## config.mk

```make
export PLATFORM = asap7
export DESIGN_NAME = shared_compress_gf4
export DESIGN_NICKNAME = d
export VERILOG_FILES = /design/src/rtl/tis_pkg.sv /design/src/rtl/prng_lfsr16.sv /design/src/rtl/shared_compress_gf4.sv
export SDC_FILE = /design/constraint.sdc
export NUM_CORES = 1
export LEC_CHECK = 0
export ABC_CLOCK_PERIOD_IN_PS = 560
export BUFFER_PORTS_ARGS = -buffer_cell BUFx2_ASAP7_75t_R
export CAP_MARGIN = 15
export CORE_AREA = 1 1 7.7 9.2
export CORNER = TC
export CTS_BUF_LIST = BUFx8_ASAP7_75t_R
export DETAILED_ROUTE_END_ITERATION = 8
export DIE_AREA = 0 0 8.7 10.2
export GPL_ROUTABILITY_DRIVEN = 1
export PLACE_DENSITY = 0.85
export SLEW_MARGIN = 20
export SYNTH_ARGS = -nofsm -noshare
export SYNTH_HDL_FRONTEND = slang
export SYNTH_SLANG_ARGS = --single-unit
```

## constraint.sdc

```tcl
# times in ps, capacitances in fF
create_clock -name ClkxCI -period 560 [get_ports ClkxCI]
set_clock_uncertainty 10 [all_clocks]
set_input_delay 112 -clock ClkxCI [delete_from_list [all_inputs] [get_ports ClkxCI]]
set_output_delay 112 -clock ClkxCI [all_outputs]
set_load 2 [all_outputs]
```

## src/rtl/tis_pkg.sv

```systemverilog
// Shared types and constants for the threshold-implementation S-box datapath.
// Holds GF(2^4) share widths and the mask-generator parameters.
package tis_pkg;

    localparam int GF4_W = 4;
    localparam int LFSR_W = 16;
    localparam logic [LFSR_W-1:0] LFSR_TAPS = 16'hB400;
    localparam logic [LFSR_W-1:0] SEED_DEFAULT = 16'hACE1;

    typedef logic [GF4_W-1:0] gf4_t;

    typedef struct packed {
        gf4_t q3;
        gf4_t q2;
        gf4_t q1;
        gf4_t q0;
    } qshares_t;

    // One Fibonacci step: shift left, feedback from taps 16,14,13,11.
    function automatic logic [LFSR_W-1:0] lfsr_step(
        input logic [LFSR_W-1:0] s
    );
        return {s[LFSR_W-2:0], ^(s & LFSR_TAPS)};
    endfunction

endpackage

```

## src/rtl/prng_lfsr16.sv

```systemverilog
// 16-bit Fibonacci LFSR mask source.
// A seed load beats a step; a zero seed falls back to the default value.
module prng_lfsr16
    import tis_pkg::*;
#(
    parameter logic [LFSR_W-1:0] SEED_DEFAULT = tis_pkg::SEED_DEFAULT
) (
    input  logic              clk_i,
    input  logic              rst_ni,
    input  logic              load_i,
    input  logic [LFSR_W-1:0] seed_i,
    input  logic              step_i,
    output logic [LFSR_W-1:0] state_o
);

    logic [LFSR_W-1:0] state_q;
    logic [LFSR_W-1:0] state_d;

    // Next state: seed load first, then step, else hold.
    always_comb begin
        state_d = state_q;
        if (load_i) begin
            state_d = (seed_i == '0) ? SEED_DEFAULT : seed_i;
        end else if (step_i) begin
            state_d = lfsr_step(state_q);
        end
    end

    // State register, reset to the default seed.
    always_ff @(posedge clk_i or negedge rst_ni) begin
        if (!rst_ni) begin
            state_q <= SEED_DEFAULT;
        end else begin
            state_q <= state_d;
        end
    end

    assign state_o = state_q;

endmodule

```

## src/rtl/shared_compress_gf4.sv

```systemverilog
// Registers four GF(2^4) cross-product shares, then compresses them
// to two shares with an optional LFSR refresh, as a 2-stage pipeline.
module shared_compress_gf4
    import tis_pkg::*;
#(
    parameter bit REFRESH = 1'b1,
    parameter logic [LFSR_W-1:0] SEED_DEFAULT = tis_pkg::SEED_DEFAULT
) (
    input  logic              ClkxCI,
    input  logic              RstxBI,
    input  logic [LFSR_W-1:0] SeedxDI,
    input  logic              SeedLoadxSI,
    input  logic              InValidxSI,
    output logic              InReadyxSO,
    input  logic [GF4_W-1:0]  QxDI0,
    input  logic [GF4_W-1:0]  QxDI1,
    input  logic [GF4_W-1:0]  QxDI2,
    input  logic [GF4_W-1:0]  QxDI3,
    output logic              OutValidxSO,
    input  logic              OutReadyxSI,
    output logic [GF4_W-1:0]  AxDO0,
    output logic [GF4_W-1:0]  AxDO1
);

    logic     v1_q, v1_d;
    logic     v2_q, v2_d;
    qshares_t s1_q, s1_d;
    gf4_t     a0_q, a0_d;
    gf4_t     a1_q, a1_d;

    logic adv1;
    logic adv2;
    logic step;
    gf4_t mask;

    logic [LFSR_W-1:0] lfsr;
    logic              unused_lfsr;

    assign adv2 = !v2_q || OutReadyxSI;
    assign adv1 = !v1_q || adv2;
    assign step = adv2 && v1_q;

    assign InReadyxSO  = adv1;
    assign OutValidxSO = v2_q;
    assign AxDO0       = a0_q;
    assign AxDO1       = a1_q;

    assign mask        = REFRESH ? lfsr[GF4_W-1:0] : '0;
    assign unused_lfsr = ^lfsr[LFSR_W-1:GF4_W];

    prng_lfsr16 #(
        .SEED_DEFAULT(SEED_DEFAULT)
    ) u_prng (
        .clk_i  (ClkxCI),
        .rst_ni (RstxBI),
        .load_i (SeedLoadxSI),
        .seed_i (SeedxDI),
        .step_i (step),
        .state_o(lfsr)
    );

    // Next state: share capture in stage 1, pairwise compression in stage 2.
    always_comb begin
        v1_d = v1_q;
        s1_d = s1_q;
        v2_d = v2_q;
        a0_d = a0_q;
        a1_d = a1_q;
        if (adv1) begin
            v1_d = InValidxSI;
            if (InValidxSI) begin
                s1_d = '{q3: QxDI3, q2: QxDI2, q1: QxDI1, q0: QxDI0};
            end
        end
        if (adv2) begin
            v2_d = v1_q;
            if (v1_q) begin
                a0_d = s1_q.q0 ^ s1_q.q1 ^ mask;
                a1_d = s1_q.q2 ^ s1_q.q3 ^ mask;
            end
        end
    end

    // Pipeline registers; the stage-1 bank is the glitch barrier.
    always_ff @(posedge ClkxCI or negedge RstxBI) begin
        if (!RstxBI) begin
            v1_q <= 1'b0;
            v2_q <= 1'b0;
            s1_q <= '0;
            a0_q <= '0;
            a1_q <= '0;
        end else begin
            v1_q <= v1_d;
            v2_q <= v2_d;
            s1_q <= s1_d;
            a0_q <= a0_d;
            a1_q <= a1_d;
        end
    end

endmodule
```

## asap7_excerpts/config.mk

```make
# Excerpt of asap7/config.mk
# A value set with ?= is a default, which the design's own settings replace.
export DONT_USE_CELLS          = *x1p*_ASAP7* *xp*_ASAP7*
export DONT_USE_CELLS          += SDF* ICG*
export PLACE_DENSITY ?= 0.60
export MIN_ROUTING_LAYER       ?= M2
export MIN_CLK_ROUTING_LAYER   ?= M4
export MAX_ROUTING_LAYER       ?= M7
```

## asap7_excerpts/tech.lef

```lef
# Excerpt of asap7/lef/asap7_tech_1x_201209.lef
LAYER M2
  TYPE ROUTING ;
  DIRECTION HORIZONTAL ;
  WIDTH 0.018 ;
  PITCH 0.045 0.036 ;
END M2
LAYER M3
  TYPE ROUTING ;
  DIRECTION VERTICAL ;
  PITCH 0.036 ;
  WIDTH 0.018 ;
END M3
LAYER M4
  TYPE ROUTING ;
  DIRECTION HORIZONTAL ;
  PITCH 0.048 ;
  WIDTH 0.024 ;
END M4
LAYER M5
  TYPE ROUTING ;
  DIRECTION VERTICAL ;
  PITCH 0.048 ;
  WIDTH 0.024 ;
END M5
LAYER M6
  TYPE ROUTING ;
  DIRECTION HORIZONTAL ;
  PITCH 0.064 ;
  WIDTH 0.032 ;
END M6
LAYER M7
  TYPE ROUTING ;
  DIRECTION VERTICAL ;
  PITCH 0.064 ;
  WIDTH 0.032 ;
  TYPE ROUTING ;
  DIRECTION VERTICAL ;
END M7
# Excerpt of asap7/lef/asap7sc7p5t_28_R_1x_220121a.lef
SITE asap7sc7p5t
  CLASS CORE ;
  SIZE 0.054 BY 0.270 ;
END asap7sc7p5t
```

## asap7_excerpts/setRC.tcl

```tcl
# Excerpt of asap7/setRC.tcl
# kohm/um and fF/um, for estimates until the routed wires are extracted.
set_layer_rc -layer M2 -resistance 4.62311E-02 -capacitance 1.84542E-01
set_layer_rc -layer M3 -resistance 3.63251E-02 -capacitance 1.53955E-01
set_layer_rc -layer M4 -resistance 2.03083E-02 -capacitance 1.89434E-01
set_layer_rc -layer M5 -resistance 1.93005E-02 -capacitance 1.71593E-01
set_layer_rc -layer M6 -resistance 1.18619E-02 -capacitance 1.76146E-01
set_layer_rc -layer M7 -resistance 1.25311E-02 -capacitance 1.47030E-01
set_wire_rc -signal -resistance 3.23151E-02 -capacitance 1.73323E-01
set_wire_rc -clock -resistance 5.13971E-02 -capacitance 1.44549E-01
```

## asap7_excerpts/cells.lib

```liberty
/* An excerpt, not the whole library; the values are those that the flow read. It holds, for a
   selection of cell families, the type with the most total area after synthesis (run 1). Some cells
   of the worst setup path after synthesis (run 1) are included. Some of that path's arcs have their
   delay table, in full. All files have the units and conditions of the first. Other cells,
   attributes and tables are omitted. */
/* asap7/lib/NLDM/asap7sc7p5t_OA_RVT_TT_nldm_211120.lib.gz */
library (asap7sc7p5t_OA_RVT_TT_nldm_211120) {
  delay_model : table_lookup;
  capacitive_load_unit (1,ff);
  leakage_power_unit : "1pW";
  time_unit : "1ps";
  voltage_unit : "1V";
  input_threshold_pct_fall : 50;
  input_threshold_pct_rise : 50;
  nom_temperature : 25;
  nom_voltage : 0.7;
  output_threshold_pct_fall : 50;
  output_threshold_pct_rise : 50;
  slew_lower_threshold_pct_fall : 10;
  slew_lower_threshold_pct_rise : 10;
  slew_upper_threshold_pct_fall : 90;
  slew_upper_threshold_pct_rise : 90;
  operating_conditions (PVT_0P7V_25C) {
    process : 1;
    temperature : 25;
    voltage : 0.7;
  }
  lu_table_template (delay_template_7x7_x1) {
    variable_1 : input_net_transition;
    variable_2 : total_output_net_capacitance;
  }
  cell (OA211x2_ASAP7_75t_R) {
    area : 0.11664;
    pin (Y) {
      direction : output;
      function : "(A1 * B * C) + (A2 * B * C)";
      timing () {
        related_pin : "A2";
        timing_sense : positive_unate;
        timing_type : combinational;
        cell_rise (delay_template_7x7_x1) {
          index_1 ("5, 10, 20, 40, 80, 160, 320");
          index_2 ("1.44, 2.88, 5.76, 11.52, 23.04, 46.08, 92.16");
          values ( \
            "25.6202, 29.7488, 36.6536, 48.8495, 71.9812, 117.597, 208.579", \
            "26.9436, 31.0814, 37.9788, 50.1807, 73.312, 118.939, 209.918", \
            "29.9906, 34.1595, 41.0495, 53.2659, 76.3967, 122.02, 213", \
            "35.6082, 39.7212, 46.6285, 58.8418, 81.9002, 127.527, 218.516", \
            "43.3734, 47.622, 54.6366, 67.0652, 90.2958, 135.911, 226.918", \
            "53.8112, 58.2052, 65.3006, 77.6609, 101.165, 146.851, 237.911", \
            "66.3498, 71.3217, 78.7288, 91.3359, 114.407, 160.049, 251.19" \
          );
        }
      }
    }
    pin (A1) {
      direction : input;
      capacitance : 0.488092;
    }
    pin (A2) {
      direction : input;
      capacitance : 0.516908;
    }
    pin (B) {
      direction : input;
      capacitance : 0.393812;
    }
    pin (C) {
      direction : input;
      capacitance : 0.404454;
    }
  }
  cell (OA21x2_ASAP7_75t_R) {
    area : 0.10206;
    leakage_power () {
      value : 177.822;
    }
    pin (Y) {
      direction : output;
      function : "(A1 * B) + (A2 * B)";
    }
    pin (A1) {
      direction : input;
      capacitance : 0.554684;
    }
    pin (A2) {
      direction : input;
      capacitance : 0.584891;
    }
    pin (B) {
      direction : input;
      capacitance : 0.572654;
    }
  }
}
/* asap7/lib/NLDM/asap7sc7p5t_SEQ_RVT_TT_nldm_220123.lib */
library (asap7sc7p5t_SEQ_RVT_TT_nldm_220123) {
  cell (DFFASRHQNx1_ASAP7_75t_R) {
    area : 0.37908;
    leakage_power () {
      value : 288.555;
    }
    pin (QN) {
      direction : output;
      function : "IQN";
    }
    pin (CLK) {
      direction : input;
      capacitance : 0.462899;
    }
    pin (D) {
      direction : input;
      capacitance : 0.561679;
    }
    pin (RESETN) {
      direction : input;
      capacitance : 0.73979;
    }
    pin (SETN) {
      direction : input;
      capacitance : 1.07945;
    }
    ff (IQN,IQNN) {
      clear : "!SETN";
      clocked_on : "CLK";
      next_state : "!D";
      preset : "!RESETN";
    }
  }
}
/* asap7/lib/NLDM/asap7sc7p5t_SIMPLE_RVT_TT_nldm_211120.lib.gz */
library (asap7sc7p5t_SIMPLE_RVT_TT_nldm_211120) {
  lu_table_template (delay_template_7x7_x1) {
    variable_1 : input_net_transition;
    variable_2 : total_output_net_capacitance;
  }
  cell (OR5x1_ASAP7_75t_R) {
    area : 0.11664;
    pin (Y) {
      direction : output;
      function : "(A) + (B) + (C) + (D) + (E)";
      timing () {
        related_pin : "E";
        timing_sense : positive_unate;
        timing_type : combinational;
        cell_fall (delay_template_7x7_x1) {
          index_1 ("5, 10, 20, 40, 80, 160, 320");
          index_2 ("0.72, 1.44, 2.88, 5.76, 11.52, 23.04, 46.08");
          values ( \
            "45.4282, 49.9858, 57.2298, 69.0952, 89.6148, 127.793, 202.651", \
            "46.5301, 51.051, 58.3369, 70.1981, 90.7104, 128.885, 203.747", \
            "48.4148, 52.9409, 60.2208, 72.0801, 92.6114, 130.787, 205.631", \
            "51.6454, 56.1852, 63.4548, 75.3126, 95.836, 134.026, 208.878", \
            "56.4926, 61.1164, 68.4875, 80.4544, 101.062, 139.182, 214.048", \
            "62.7173, 67.5539, 75.1443, 87.3886, 108.389, 146.953, 221.826", \
            "71.0968, 76.2651, 84.3625, 97.1768, 118.579, 157.382, 232.573" \
          );
        }
      }
    }
    pin (A) {
      direction : input;
      capacitance : 0.516661;
    }
    pin (B) {
      direction : input;
      capacitance : 0.469667;
    }
    pin (C) {
      direction : input;
      capacitance : 0.468006;
    }
    pin (D) {
      direction : input;
      capacitance : 0.468636;
    }
    pin (E) {
      direction : input;
      capacitance : 0.505944;
    }
  }
  cell (XNOR2x2_ASAP7_75t_R) {
    area : 0.16038;
    leakage_power () {
      value : 236.537;
    }
    pin (Y) {
      direction : output;
      function : "(A * B) + (!A * !B)";
    }
    pin (A) {
      direction : input;
      capacitance : 0.972655;
    }
    pin (B) {
      direction : input;
      capacitance : 0.940348;
    }
  }
}
```

# Yosys cells after proc, flatten, opt, wreduce, memory -nomap -nowiden
# Cells that the tools add are included.
dict set report totals {
  inputBits 37
  regBits 42
  wordCells 26
  out_inout_bits 10
}
dict set report op_classes {
  n_reduce_logical 10
  mux 3
  n_bitwise 4
}
# op count
set ops {}
lappend ops {{$mux 16} 3}
lappend ops {{$logic_not 16->1} 1}
lappend ops {{$reduce_xor 16->1} 1}
lappend ops {{$xor 4x4->4} 4}
lappend ops {{$reduce_and 2->1} 2}
lappend ops {{$logic_not 1->1} 2}
lappend ops {{$logic_or 1x1->1} 2}
lappend ops {{$reduce_bool 2->1} 1}
lappend ops {{$logic_and 1x1->1} 1}

# Depth between registers and ports, before layout
# Gate-level depths: netlist (run 1).
dict set report depth {
  word_depth 5
  mapped_depth 6
  mapped_depth_nobuf 4
}

# Hierarchy
# From an unflattened synthesis (run 1), not the netlist that was laid out.
dict set report unflattened {
  hier_cells 209
  hier_area_um2 32.630
}
# module cells_each area_each_um2 instances seq_area_each_um2
set modules_own_cells {}
lappend modules_own_cells {shared_compress_gf4 111 18.852 1 9.856}
lappend modules_own_cells {prng_lfsr16 98 13.778 1 6.065}

# Least setup slack after synthesis (run 1)
# No wires, ideal clock.
dict set report synth_path {
  path_type {input -> register}
  startpoint {input port SeedxDI[5]}
  endpoint {register u_prng.state_q[0], in the netlist u_prng.state_o[0]}
  slack_ps 269.8
  required_ps 529.8
  path_buffers 0
  arrival_ps 260.0
  setup_time_ps 20.2
  cell_stages 4
  cell_sequence {OR4x1 -> OR5x1 -> OAI21x1 -> OA211x2}
}
dict set report synth_between {
  elab_chain_cells 3
}
# item line_no
set synth_lines {}
lappend synth_lines {{start, declared} shared_compress_gf4.sv:11} ;# input logic [LFSR_W-1:0] SeedxDI,
lappend synth_lines {{$logic_not 16->1} prng_lfsr16.sv:23} ;# state_d = (seed_i == '0) ? SEED_DEFAULT : seed_i;
lappend synth_lines {{$mux 16} prng_lfsr16.sv:23}
lappend synth_lines {{$mux 16} prng_lfsr16.sv:22} ;# if (load_i) begin
lappend synth_lines {{end signal, assigned} prng_lfsr16.sv:34} ;# state_q <= state_d;
lappend synth_lines {{end, declared} prng_lfsr16.sv:16} ;# logic [LFSR_W-1:0] state_q;
# No other way between the ends.
# A chain may end at the register's enable or synchronous reset.

# Final worst setup path (run 1)
dict set report layout_path {
  startpoint {input port OutReadyxSI}
  endpoint {register a0_q[1], in the netlist AxDO0[1]}
}
dict set report layout_between {
  elab_chain_cells 2
}
# item line_no
set layout_lines {}
lappend layout_lines {{start, declared} shared_compress_gf4.sv:20} ;# input logic OutReadyxSI,
lappend layout_lines {{$logic_or 1x1->1} shared_compress_gf4.sv:39} ;# assign adv2 = !v2_q || OutReadyxSI;
lappend layout_lines {{$reduce_and 2->1 (no source line)} --}
lappend layout_lines {{end signal, assigned} shared_compress_gf4.sv:90} ;# a0_q <= '0;
lappend layout_lines {{end signal, assigned} shared_compress_gf4.sv:96} ;# a0_q <= a0_d;
lappend layout_lines {{end, declared} shared_compress_gf4.sv:28} ;# gf4_t a0_q, a0_d;
# No other way between the ends.

# Cells and area after synthesis (run 1), for the excerpt's cell types
# cell count area_um2
set synth_cell_usage {}
lappend synth_cell_usage {DFFASRHQNx1 42 15.921}
lappend synth_cell_usage {XNOR2x2 18 2.887}
lappend synth_cell_usage {OA21x2 24 2.449}
lappend synth_cell_usage {OR5x1 2 0.233}
lappend synth_cell_usage {OA211x2 1 0.117}
lappend synth_cell_usage {{types not in the excerpt (17)} 115 10.600}
lappend synth_cell_usage {{all cells} 202 32.207}

# Slew, load and delay along the worst setup path after synthesis (run 1)
# No wires, ideal clock.
dict set report synth_launch {
  path_type {input -> register}
  port_arrival_ps 112.0
}
# cell arc edge_in_out in_slew_ps fanout load_fF arc_delay_ps out_arrival_ps
set synth_path_arcs {}
lappend synth_path_arcs {OR4x1 D->Y fall->fall 0.0 1 0.51 34.4 146.4}
lappend synth_path_arcs {OR5x1 E->Y fall->fall 12.5 1 1.10 49.4 195.8}
lappend synth_path_arcs {OAI21x1 A1->Y fall->rise 19.1 8 4.53 29.8 225.6}
lappend synth_path_arcs {OA211x2 A2->Y rise->rise 46.7 1 0.56 34.4 260.0}
dict set report synth_capture {
  arrival_ps 260.0
  required_ps 529.8
  slack_ps 269.8
}

==> flow_summary.ini, run 1 <==
[detailed_routing]
initialDrtViolationCount = 7
vias = 2073
vias_per_cell = 5.99
firstDrtPassIters = 2
drcViolationCount = 0
wl_per_cell_um = 1.49
routed_wl_um = 515
detail-route-antenna-nets = 0

[logic_synthesis]
seq_area_frac_synth_pct = 49.4
synth.distinct_cells = 22
synth_flop_cell = DFFASRHQNx1
syn-instance-count = 202
synthArstFlopShare_pct = 100
yosys_register_bits = 42
yosysTopAreaCellShare_pct = 49.4
syn-cell-area_um2 = 32.2
yosysTopAreaCell = DFFASRHQNx1
synth.avg_cell_area_um2 = 0.159
yosys.cell_count.top_type = DFFASRHQNx1
netlist_top_cells_area = DFFASRHQNx1 49%, XNOR2x2 9.0%, OA21x2 7.6%
synth_warnings = 1
synthTopCellsByCount = 42 x DFFASRHQNx1, 24 x AO21x1, 24 x OA21x2

[grt]
grt_pass1_wl_um = 864
grt_max_degree = 43
grtUsageTotal_pct = 7.73
gr-total-overflow = 0
grt_pass1_vias = 2070

[cells_and_area]
stdcell_count = 346
area_growth_pct = 22.4
register_area_um2 = 15.9
fillers = 285
diodes = 0
multiInputGateArea_um2 = 14.5
nets = 322
fin_area_um2 = 39.4
layout-drive-gt1-share_pct = 38.1

[timing]
fin_crit_sh_pct = 64.9
final-setup-viol-count = 0
fin_tns_setup_ps = 0
fin_crit_ps = 363
setup_ws_ps = 197
maxSlewHeadroom_pct = 39.7
rsz0062_at_grt = false
tightestPinTransition_ps = 193
fmax_mhz = 2750
hold_violations = 0
finalMaxSlewViolations = 0

[hold_path]
whs_endpoint = AxDO1[2]$_DFFE_PN0P_
whs_path_depth = 2
hp-class = flip-flop to flip-flop
hp-start = AxDO1[2]$_DFFE_PN0P_

[floorplanning]
die_h_um = 10.2
die_w_um = 8.70
rows = 30
ios = 47
fp.dieArea_um2 = 88.7
core-area_um2 = 53.8
initial_core_util_pct = 59.9

[clocking]
cts_setup_buffers = 0
clkTransAtPathRegs_ps = 18
clkSinkCount = 42
hold_buffers = 0
cts_buffers = 5
cts_tree = built
cts.repair.resized = 0
ctsHtreeMaxLevel = 2
cts_max_path_buffers = 2
clk_latency_ps = 49
cts_root_buf = BUFx8

[placement]
gp_congestion = 0.525
port_buffers = 46
dp_cells = 338
placed_area_um2 = 38.1
dpl_worst_slack_ps = 148
place_hpwl_um = 388

[worst_setup_path]
cp_max_fo = 19
ff2ff_path_depth = 5
r2r-end = AxDO0[1]$_DFFE_PN0P_
critPathRequiredTime_ps = 581
crit_path_end_kind = flip-flop
start_kind = input pin
r2r_start = OutValidxSO$_DFFE_PN0P_
setup.worst_path.class = input pin to flip-flop
arrival_ps = 385
reg2reg_slack_ps = 201

[power_and_ir_drop]
p_int_mw = 0.177
p_sw_mw = 0.0823
power_density_mw_per_mm2 = 6590
vdd_drop_max_v = 0.00186
p_comb_share_pct = 32.7
p_sw_share_pct = 31.7
p_seq_share_pct = 41.2
p_clk_share_pct = 26.1
p_leak_nw = 23.8
finalPower_mw = 0.260

[run_status]
status = complete, no violations

[run]
maxCapViolCount = 0
==> how the worst max path moves through the flow <==
stage / slack [ps] / cells past startpoint / from / to
4_1_cts: 197 / 2 / v1_q$_DFFE_PN0P_ / InReadyxSO
3_5_place_dp: 148 / 6 / OutReadyxSI / u_prng.state_o[3]$_DFFE_PN0P_
3_3_place_gp: 149 / 6 / OutReadyxSI / u_prng.state_o[4]$_DFFE_PN0P_
6_report: 197 / 6 / OutReadyxSI / AxDO0[1]$_DFFE_PN0P_
2_1_floorplan: 270 / 4 / SeedxDI[5] / u_prng.state_o[0]$_DFFE_PN1P_
5_1_grt: 186 / 6 / OutReadyxSI / AxDO0[1]$_DFFE_PN0P_
==> cell type report <==
cell class / instances / area share, %
repair buffers: 47 / 8.73
flip-flops and latches: 42 / 40.4
multi-input cells: 134 / 36.9
clock buffers: 5 / 2.22
well taps: 60 / 4.44
clock inverters: 3 / 1.26
inverters: 13 / 1.44
tie cells: 42 / 4.66
==> worst max-delay path, cell delays in order <==
cell and delay, ps:
BUFx2 17, NOR2x1 59, NOR2x1 85, BUFx3 59, NAND2x1 22, OA21x2 24
==> power by group through the flow <==
| stage | combinational, mW | clock, mW | sequential [mW] |
|---|---|---|---|
| floorplan | 0.0705 | 0 | 0.107 |
| global placement | 0.0839 | 0 | 0.109 |
| detailed placement | 0.0851 | 0 | 0.109 |
| CTS | 0.0853 | 0.0683 | 0.107 |
| global route | 0.0893 | 0.0701 | 0.108 |
| finish | 0.0848 | 0.0678 | 0.107 |
==> kinds of logic (layout without fill, tap and decap cells) <==
group	count (synthesis)	in the layout	synth area share, %
simple gates	43	43	12.2
flops	42	42	49.4
other cells	1	42	0.136
buf+inv	25	68	5.30
xor+xnor	19	19	9.46
compound gates	72	72	23.4
==> cells in the final DEF, fill, tap and decap left out <==
| cell type | instances |
|---|---|
| XNOR2x2 | 18 |
| OR5x1 | 2 |
| OA211x2 | 1 |
| NOR2x1 | 17 |
| TIEHIx1 | 42 |
| BUFx8 | 5 |
| AND2x4 | 1 |
| AO21x1 | 24 |
| INVx1 | 13 |
| DFFASRHQNx1 | 42 |
| CKINVDCx5p33 | 1 |
| OR4x1 | 3 |
| AOI21x1 | 7 |
| BUFx3 | 1 |
| XOR2x2 | 1 |
| OAI21x1 | 9 |
| OR3x2 | 1 |
| INVx4 | 2 |
| OA21x2 | 24 |
| OA22x2 | 7 |
| NAND2x1 | 17 |
| OR2x2 | 1 |
| OR3x1 | 1 |
| BUFx2 | 46 |
==> metrics by stage <==
stage / hold slack, ps / util (%)
detailed placement: 62.2 / 70.7
global placement: 62.2 / 70.7
floorplan: 60.7 / -
finish: 61.6 / 73.3
global route: 63.6 / 73.3
CTS: 62.1 / 73.3
==> registers in the layout, indices dropped and copies added (netlist names) <==
| name | flops |
|---|---|
| s1_q | 16 |
| u_prng.state_o | 16 |
| AxDO0 | 4 |
| AxDO1 | 4 |
| OutValidxSO | 1 |
| v1_q | 1 |
==> routing by layer <==
metal / wire, µm / vias to the layer above / GRT usage (%)
M5: 18 / 0 / 2.98
M3: 268 / 116 / 16.8
M7: 0 / - / 0
M1: - / 797 / -
M2: 175 / 1137 / 14.7
M6: 0 / 0 / 0
M4: 53 / 23 / 3.35
Power figures use the tool's default switching activity.
==> run 2, diff against run 1 <==
--- a/config.mk
+++ b/config.mk
@@ -5,16 +5,16 @@
 export SDC_FILE = /design/constraint.sdc
 export NUM_CORES = 1
 export LEC_CHECK = 0
-export ABC_CLOCK_PERIOD_IN_PS = 560
+export ABC_CLOCK_PERIOD_IN_PS = 350
 export BUFFER_PORTS_ARGS = -buffer_cell BUFx2_ASAP7_75t_R
 export CAP_MARGIN = 15
-export CORE_AREA = 1 1 7.7 9.2
+export CORE_AREA = 1 1 8 9.5
 export CORNER = TC
 export CTS_BUF_LIST = BUFx8_ASAP7_75t_R
 export DETAILED_ROUTE_END_ITERATION = 8
-export DIE_AREA = 0 0 8.7 10.2
+export DIE_AREA = 0 0 9 10.5
 export GPL_ROUTABILITY_DRIVEN = 1
-export PLACE_DENSITY = 0.85
+export PLACE_DENSITY = 0.79
 export SLEW_MARGIN = 20
 export SYNTH_ARGS = -nofsm -noshare
 export SYNTH_HDL_FRONTEND = slang
==> constraint.sdc (replaced) <==
# times in ps, capacitances in fF
create_clock -name ClkxCI -period 350 [get_ports ClkxCI]
set_clock_uncertainty 10 [all_clocks]
set_input_delay 70 -clock ClkxCI [delete_from_list [all_inputs] [get_ports ClkxCI]]
set_output_delay 70 -clock ClkxCI [all_outputs]
set_load 2 [all_outputs]
==> run 2 against run 1 <==
Utilization decreased by 5.4 points. Wire length unchanged. Clock-buffer cell count unchanged. First-iteration DRC count increased to 3.7 times the previous value. Global-route usage decreased by 0.63 points. Combinational power increased by 64%. Cell area increased by 0.44%. Hold slack got worse by 37 ps. Critical path type is now flip-flop to output port. Largest power group unchanged. Critical endpoint is now InReadyxSO.
==> flow_summary.ini, run 2 (synthesized netlist as in run 1, its figures left out) <==
[worst_setup_path]
reg2reg_slack_ps = 107
r2r_start = v1_q$_DFFE_PN0P_
worstPathCellList = OR3x2 -> BUFx2
r2r-end = u_prng.state_o[0]$_DFFE_PN1P_
ff2ff_path_depth = 5
start_kind = flip-flop
crit_path_end_kind = output port
slowest_stage = DFFASRHQNx1
arrival_ps = 183
timing.critical_path.slowest_cell_delay_ps = 69
critPathRequiredTime_ps = 270
cp_max_fo = 3
setup.worst_path.class = flip-flop to output port

[clocking]
clkSinkCount = 42
hold_buffers = 0
cts_tree = built
cts_root_buf = BUFx8
clk_latency_ps = 48
cts_buffers = 5
clkTransAtPathRegs_ps = 18
cts_setup_buffers = 0
cts.repair.resized = 0
cts_max_path_buffers = 2
ctsHtreeMaxLevel = 2

[grt]
grt_use_m4_pct = 3.31
gr-usage-m2_pct = 14.4
grt_util_m3_pct = 14.6
grt_max_degree = 33
gr-total-overflow = 0
grt_pass1_vias = 2037
grtUsageTotal_pct = 7.10
grt_pass1_wl_um = 856
busiest_layer = M3

[floorplanning]
initial_core_util_pct = 55.2
ios = 47
rows = 31
die_w_um = 9
core-area_um2 = 58.3
fp.dieArea_um2 = 94.5
die_h_um = 10.5

[timing]
rsz0062_at_grt = false
fin_tns_setup_ps = 0
final-setup-viol-count = 0
hold_violations = 0
fin_crit_sh_pct = 75.3
maxSlewHeadroom_pct = 65.4
fin_crit_ps = 263
fmax_mhz = 3800
finalMaxSlewViolations = 0
tightestPinTransition_ps = 111

[cells_and_area]
layout_common_cells = 46 x BUFx2, 42 x DFFASRHQNx1, 42 x TIEHIx1, 24 x OA21x2, 24 x AO21x1
diodes = 0
layout-drive-gt1-share_pct = 38.6
utilization_pct = 67.9
area_growth_pct = 23.0
nets = 326
final_common_cell = BUFx2

[placement]
port_buffers = 46
place_hpwl_um = 395
gp_congestion = 0.521

[power_and_ir_drop]
p_comb_share_pct = 33.8
p_seq_share_pct = 41.5
p_int_mw = 0.283
p_sw_share_pct = 30.8
p_leak_nw = 24.2
vdd_drop_max_v = 0.00235
p_clk_share_pct = 24.6
p_sw_mw = 0.126
power_density_mw_per_mm2 = 10300

[detailed_routing]
firstDrtPassIters = 3
drcViolationCount = 0
vias_per_cell = 5.83
routed_wl_um = 515
vias = 2053
wl_per_cell_um = 1.46
detail-route-antenna-nets = 0
initialDrtViolationCount = 26

[hold_path]
hp-class = input pin to async pin

[run_status]
status = complete, no violations

[run]
maxCapViolCount = 0
[run 2: worst max-delay path by stage]
stage | start | end | slack, ps | depth (start not counted)
global route | OutValidxSO$_DFFE_PN0P_ | InReadyxSO | 83 | 2
global placement | SeedxDI[5] | u_prng.state_o[0]$_DFFE_PN1P_ | 75 | 5
CTS | OutValidxSO$_DFFE_PN0P_ | InReadyxSO | 86 | 2
finish | OutValidxSO$_DFFE_PN0P_ | InReadyxSO | 87 | 2
floorplan | SeedxDI[5] | u_prng.state_o[0]$_DFFE_PN1P_ | 102 | 4
detailed placement | SeedxDI[5] | u_prng.state_o[0]$_DFFE_PN1P_ | 74 | 5
[run 2: metal layers]
layer | vias to the layer above | wire length, µm | share of wire (%)
M1 | 805 | - | -
M2 | 1114 | 172 | 33
M3 | 109 | 265 | 51
M4 | 25 | 56 | 11
M5 | 0 | 21 | 4.1
M6 | 0 | 0 | 0
M7 | - | 0 | 0
[run 2: power groups by stage]
stage | combinational [mW] | sequential (mW) | clock [mW]
after floorplan | 0.113 | 0.171 | 0
after detailed placement | 0.139 | 0.173 | 0
after global routing | 0.146 | 0.171 | 0.105
after global placement | 0.137 | 0.173 | 0
after CTS | 0.139 | 0.170 | 0.102
final | 0.139 | 0.170 | 0.101
[run 2: final cells by class]
type                            count  area (µm²)
Fill cell                         330        18.7
Sequential cell                    42        15.9
Multi-Input combinational cell    134        14.5
Timing Repair Buffer               51        3.85
Tie cell                           42        1.84
Tap cell                           62        1.81
Clock buffer                        5       0.875
Inverter                           13       0.569
Clock inverter                      3       0.204
[run 2: per-stage QoR]
step           hold slack (ps)  area, µm²  setup WS (ps)  power [mW]  std cells
4_1_cts                   27.5       39.6           86.5       0.411        352
3_3_place_gp              62.2       38.5           75.3       0.310        344
5_1_grt                   28.4       39.6           82.7       0.423        352
6_report                  24.4       39.6           86.6       0.409        352
2_1_floorplan             33.3       34.0            102       0.284        243
3_5_place_dp              62.4       38.5           73.9       0.312        344
[run 2: worst max-delay path, delay by kind of cell, from the launching register on]
| kind | cells | cell delay, ps |
|---|---|---|
| AND/OR/NAND/NOR | 1 | 42 |
| flip-flops | 1 | 69 |
| buffers and inverters | 1 | 24 |
==> run 3, diff against run 2 <==
--- a/config.mk
+++ b/config.mk
@@ -5,16 +5,17 @@
 export SDC_FILE = /design/constraint.sdc
 export NUM_CORES = 1
 export LEC_CHECK = 0
-export ABC_CLOCK_PERIOD_IN_PS = 350
+export ABC_AREA = 1
+export ABC_CLOCK_PERIOD_IN_PS = 215
 export BUFFER_PORTS_ARGS = -buffer_cell BUFx2_ASAP7_75t_R
 export CAP_MARGIN = 15
-export CORE_AREA = 1 1 8 9.5
+export CORE_AREA = 1 1 8.6 10.2
 export CORNER = TC
 export CTS_BUF_LIST = BUFx8_ASAP7_75t_R
 export DETAILED_ROUTE_END_ITERATION = 8
-export DIE_AREA = 0 0 9 10.5
+export DIE_AREA = 0 0 9.6 11.2
 export GPL_ROUTABILITY_DRIVEN = 1
-export PLACE_DENSITY = 0.79
+export PLACE_DENSITY = 0.75
 export SLEW_MARGIN = 20
 export SYNTH_ARGS = -nofsm -noshare
 export SYNTH_HDL_FRONTEND = slang
==> constraint.sdc (replaced) <==
# times in ps, capacitances in fF
create_clock -name ClkxCI -period 215 [get_ports ClkxCI]
set_clock_uncertainty 10 [all_clocks]
set_input_delay 43 -clock ClkxCI [delete_from_list [all_inputs] [get_ports ClkxCI]]
set_output_delay 43 -clock ClkxCI [all_outputs]
set_load 2 [all_outputs]
==> run 3 against run 2 <==
The run now ends with negative setup slack unresolved. Area after synthesis rose by 6.3%. Synthesized cell count rose by 12%. Clock power rose by 76%. Sequential power rose by 78%. Via count rose by 13%. Total power rose by 84%. Hold slack got worse by 18 ps. Sequential cell count did not move. Register-to-register slack got worse by 120 ps. Utilization rose by 0.68 points. Critical endpoint is now AxDO0[0]$_DFFE_PN0P_.
==> flow_summary.ini, run 3 <==
[run_status]
status = finished with violations
violations = negative setup slack

[power_and_ir_drop]
p_leak_nw = 31.8
power_density_mw_per_mm2 = 16300
vdd_drop_max_v = 0.00433

[cells_and_area]
nets = 376
fin_area_um2 = 46.2
final_common_cell = BUFx2
utilization_pct = 68.6
diodes = 0
multiInputGateArea_um2 = 17.7
layout-drive-gt1-share_pct = 46.8
layout_common_cells = 45 x BUFx2, 42 x DFFASRHQNx1, 42 x TIEHIx1, 25 x AO21x1
register_area_um2 = 15.9
area_growth_pct = 34.9
fillers = 347

[clocking]
cts_root_buf = BUFx8
cts_max_path_buffers = 2
cts_tree = built
clk_latency_ps = 48
clkTransAtPathRegs_ps = 17
cts_buffers = 5
clkSinkCount = 42
ctsHtreeMaxLevel = 2

[worst_setup_path]
arrival_ps = 252
crit_path_end_kind = flip-flop
timing.critical_path.slowest_cell_delay_ps = 64
critPathRequiredTime_ps = 236
setup.worst_path.class = flip-flop to flip-flop
worstPathCellList = NOR2x1 -> BUFx3 -> NOR2x2 -> BUFx6f -> BUFx12f -> NOR2x2 -> AO21x1
cp_max_fo = 7
slowest_stage = DFFASRHQNx1
worst_path_most_repeated_cell = NOR2x2
start_kind = flip-flop

[detailed_routing]
vias_per_cell = 5.73
wl_per_cell_um = 1.50
vias = 2328
firstDrtPassIters = 3
wl_m4_um = 60
drcViolationCount = 0
routed_wl_um = 607
wl_m3_um = 295
drt-m2-wl_um = 217
initialDrtViolationCount = 29
detail-route-antenna-nets = 0

[logic_synthesis]
yosysTopAreaCellShare_pct = 46.5
yosysTopAreaCell = DFFASRHQNx1
seq_area_frac_synth_pct = 46.5
synth_flop_cell = DFFASRHQNx1
netlist_top_cells_area = DFFASRHQNx1 46%, NOR2x1 9.2%, AO21x1 6.6%
yosys_register_bits = 42
synth.distinct_cells = 22
synthTopCellsByCount = 42 x DFFASRHQNx1, 36 x NOR2x1, 26 x AO21x1
synthArstFlopShare_pct = 100
syn-cell-area_um2 = 34.2
syn-instance-count = 227
synth.avg_cell_area_um2 = 0.151
synth_warnings = 1
yosys.cell_count.top_type = DFFASRHQNx1

[timing]
hold_violations = 0
maxSlewHeadroom_pct = 69.2
fmax_mhz = 4340
fin_crit_ps = 231
tightestPinTransition_ps = 98.5
final-setup-viol-count = 41
fin_crit_sh_pct = 107
finalMaxSlewViolations = 0
rsz0062_at_grt = true
setup_ws_ps = -15.7

[run]
maxCapViolCount = 0

[floorplanning]
fp.dieArea_um2 = 108
die_w_um = 9.60
core-area_um2 = 67.4
ios = 47
rows = 33
initial_core_util_pct = 50.8
die_h_um = 11.2

[grt]
grtUsageTotal_pct = 7.45
grt_pass1_vias = 2292
gr-total-overflow = 0
grt_max_degree = 24
grt_pass1_wl_um = 1010

[placement]
place_hpwl_um = 457
gp_congestion = 0.553
port_buffers = 46
placed_area_um2 = 42.6

[hold_path]
hp-class = input pin to flip-flop
## run 3: cell count changes after synthesis, moves of 4 or more
| cell | delta |
|---|---|
| OR3x1 | +5 |
| NAND2x1 | +4 |
| NOR2x1 | +19 |
| OR2x2 | +6 |
| XOR2x2 | +8 |
| OA22x2 | -7 |
| XNOR2x2 | -9 |
## run 3: kinds of logic (layout without fill, tap and decap cells)
family                    count (synthesis)  after routing  synth area share (%)
and+or+nand+nor                          74             74                  19.4
xor gates and xnor gates                 18             18                  8.43
buffers and inverters                    23             95                  5.24
AOI/OAI and AO/OA                        69             69                  20.3
other                                     1             42                 0.128
DFF                                      42             42                  46.5
## run 3: critical path: cells and delay by family (launching register included)
| kind | cells | cell delay, ps |
|---|---|---|
| AOI/OAI and AO/OA | 1 | 16 |
| and+or+nand+nor | 3 | 48 |
| DFF | 1 | 64 |
| buffers and inverters | 3 | 72 |
## run 3: repair_timing
item,in CTS,in global routing
setup buffers,2,1
pin swaps,6,7
cloned,2,2
endpoints found under the setup margin,24,41
resized for setup,24,11
endpoints found under the hold margin,8,0
hold buffers,1,0
## run 3: cell type report
class                           instances  area share, %
Tie cell                               42           3.98
Inverter                               12           1.48
Clock inverter                          2          0.316
Tap cell                               66           4.17
Timing Repair Buffer                   75           15.1
Sequential cell                        42           34.5
Multi-Input combinational cell        161           38.2
Clock buffer                            6           2.27
## run 3: worst paths after layout
path                                               startpoint                             to  slack (ps)  depth (start not counted)
worst max-delay path                  OutValidxSO$_DFFE_PN0P_           AxDO0[0]$_DFFE_PN0P_         -16                          7
worst min-delay path                                 QxDI1[2]            s1_q[6]$_DFFE_PN0P_           6                          2
worst max register to register        OutValidxSO$_DFFE_PN0P_           AxDO0[0]$_DFFE_PN0P_         -16                          7
worst min register to register  u_prng.state_o[6]$_DFFE_PN1P_  u_prng.state_o[6]$_DFFE_PN1P_          57                          2
max in group asynchronous                              RstxBI            s1_q[4]$_DFFE_PN0P_         107                          3
min in group asynchronous                              RstxBI           AxDO0[2]$_DFFE_PN0P_          12                          2
## run 3: where the power goes
part / switching [mW] / leakage [nW] / internal (mW) / total, mW
clock network: 0.0798 / 1.59 / 0.0982 / 0.178
logic: 0.114 / 22.6 / 0.158 / 0.272
registers: 0.0454 / 7.59 / 0.258 / 0.303
## run 3: per-layer routing
| metal | global-route usage [%] | vias to the layer above | part of all wire (%) |
|---|---|---|---|
| M6 | 0 | 0 | 0 |
| M7 | 0 | - | 0 |
| M2 | 17.0 | 1260 | 36 |
| M3 | 14.3 | 117 | 49 |
| M4 | 2.38 | 38 | 9.9 |
| M1 | - | 913 | - |
| M5 | 3.10 | 0 | 5.4 |
## run 3: stage by stage
step / total power [mW] / setup TNS (ps) / instances / hold WS [ps] / setup WS (ps)
detailed placement: 0.548 / -48.9 / 390 / 51.4 / -6.16
CTS: 0.749 / -351 / 403 / 6.52 / -15.0
global placement: 0.545 / -1.39 / 390 / 50.5 / -1.39
finish: 0.753 / -455 / 406 / 6.11 / -15.7
global route: 0.779 / -704 / 406 / 5.15 / -21.5
floorplan: 0.483 / -364 / 268 / 6.33 / -23.1
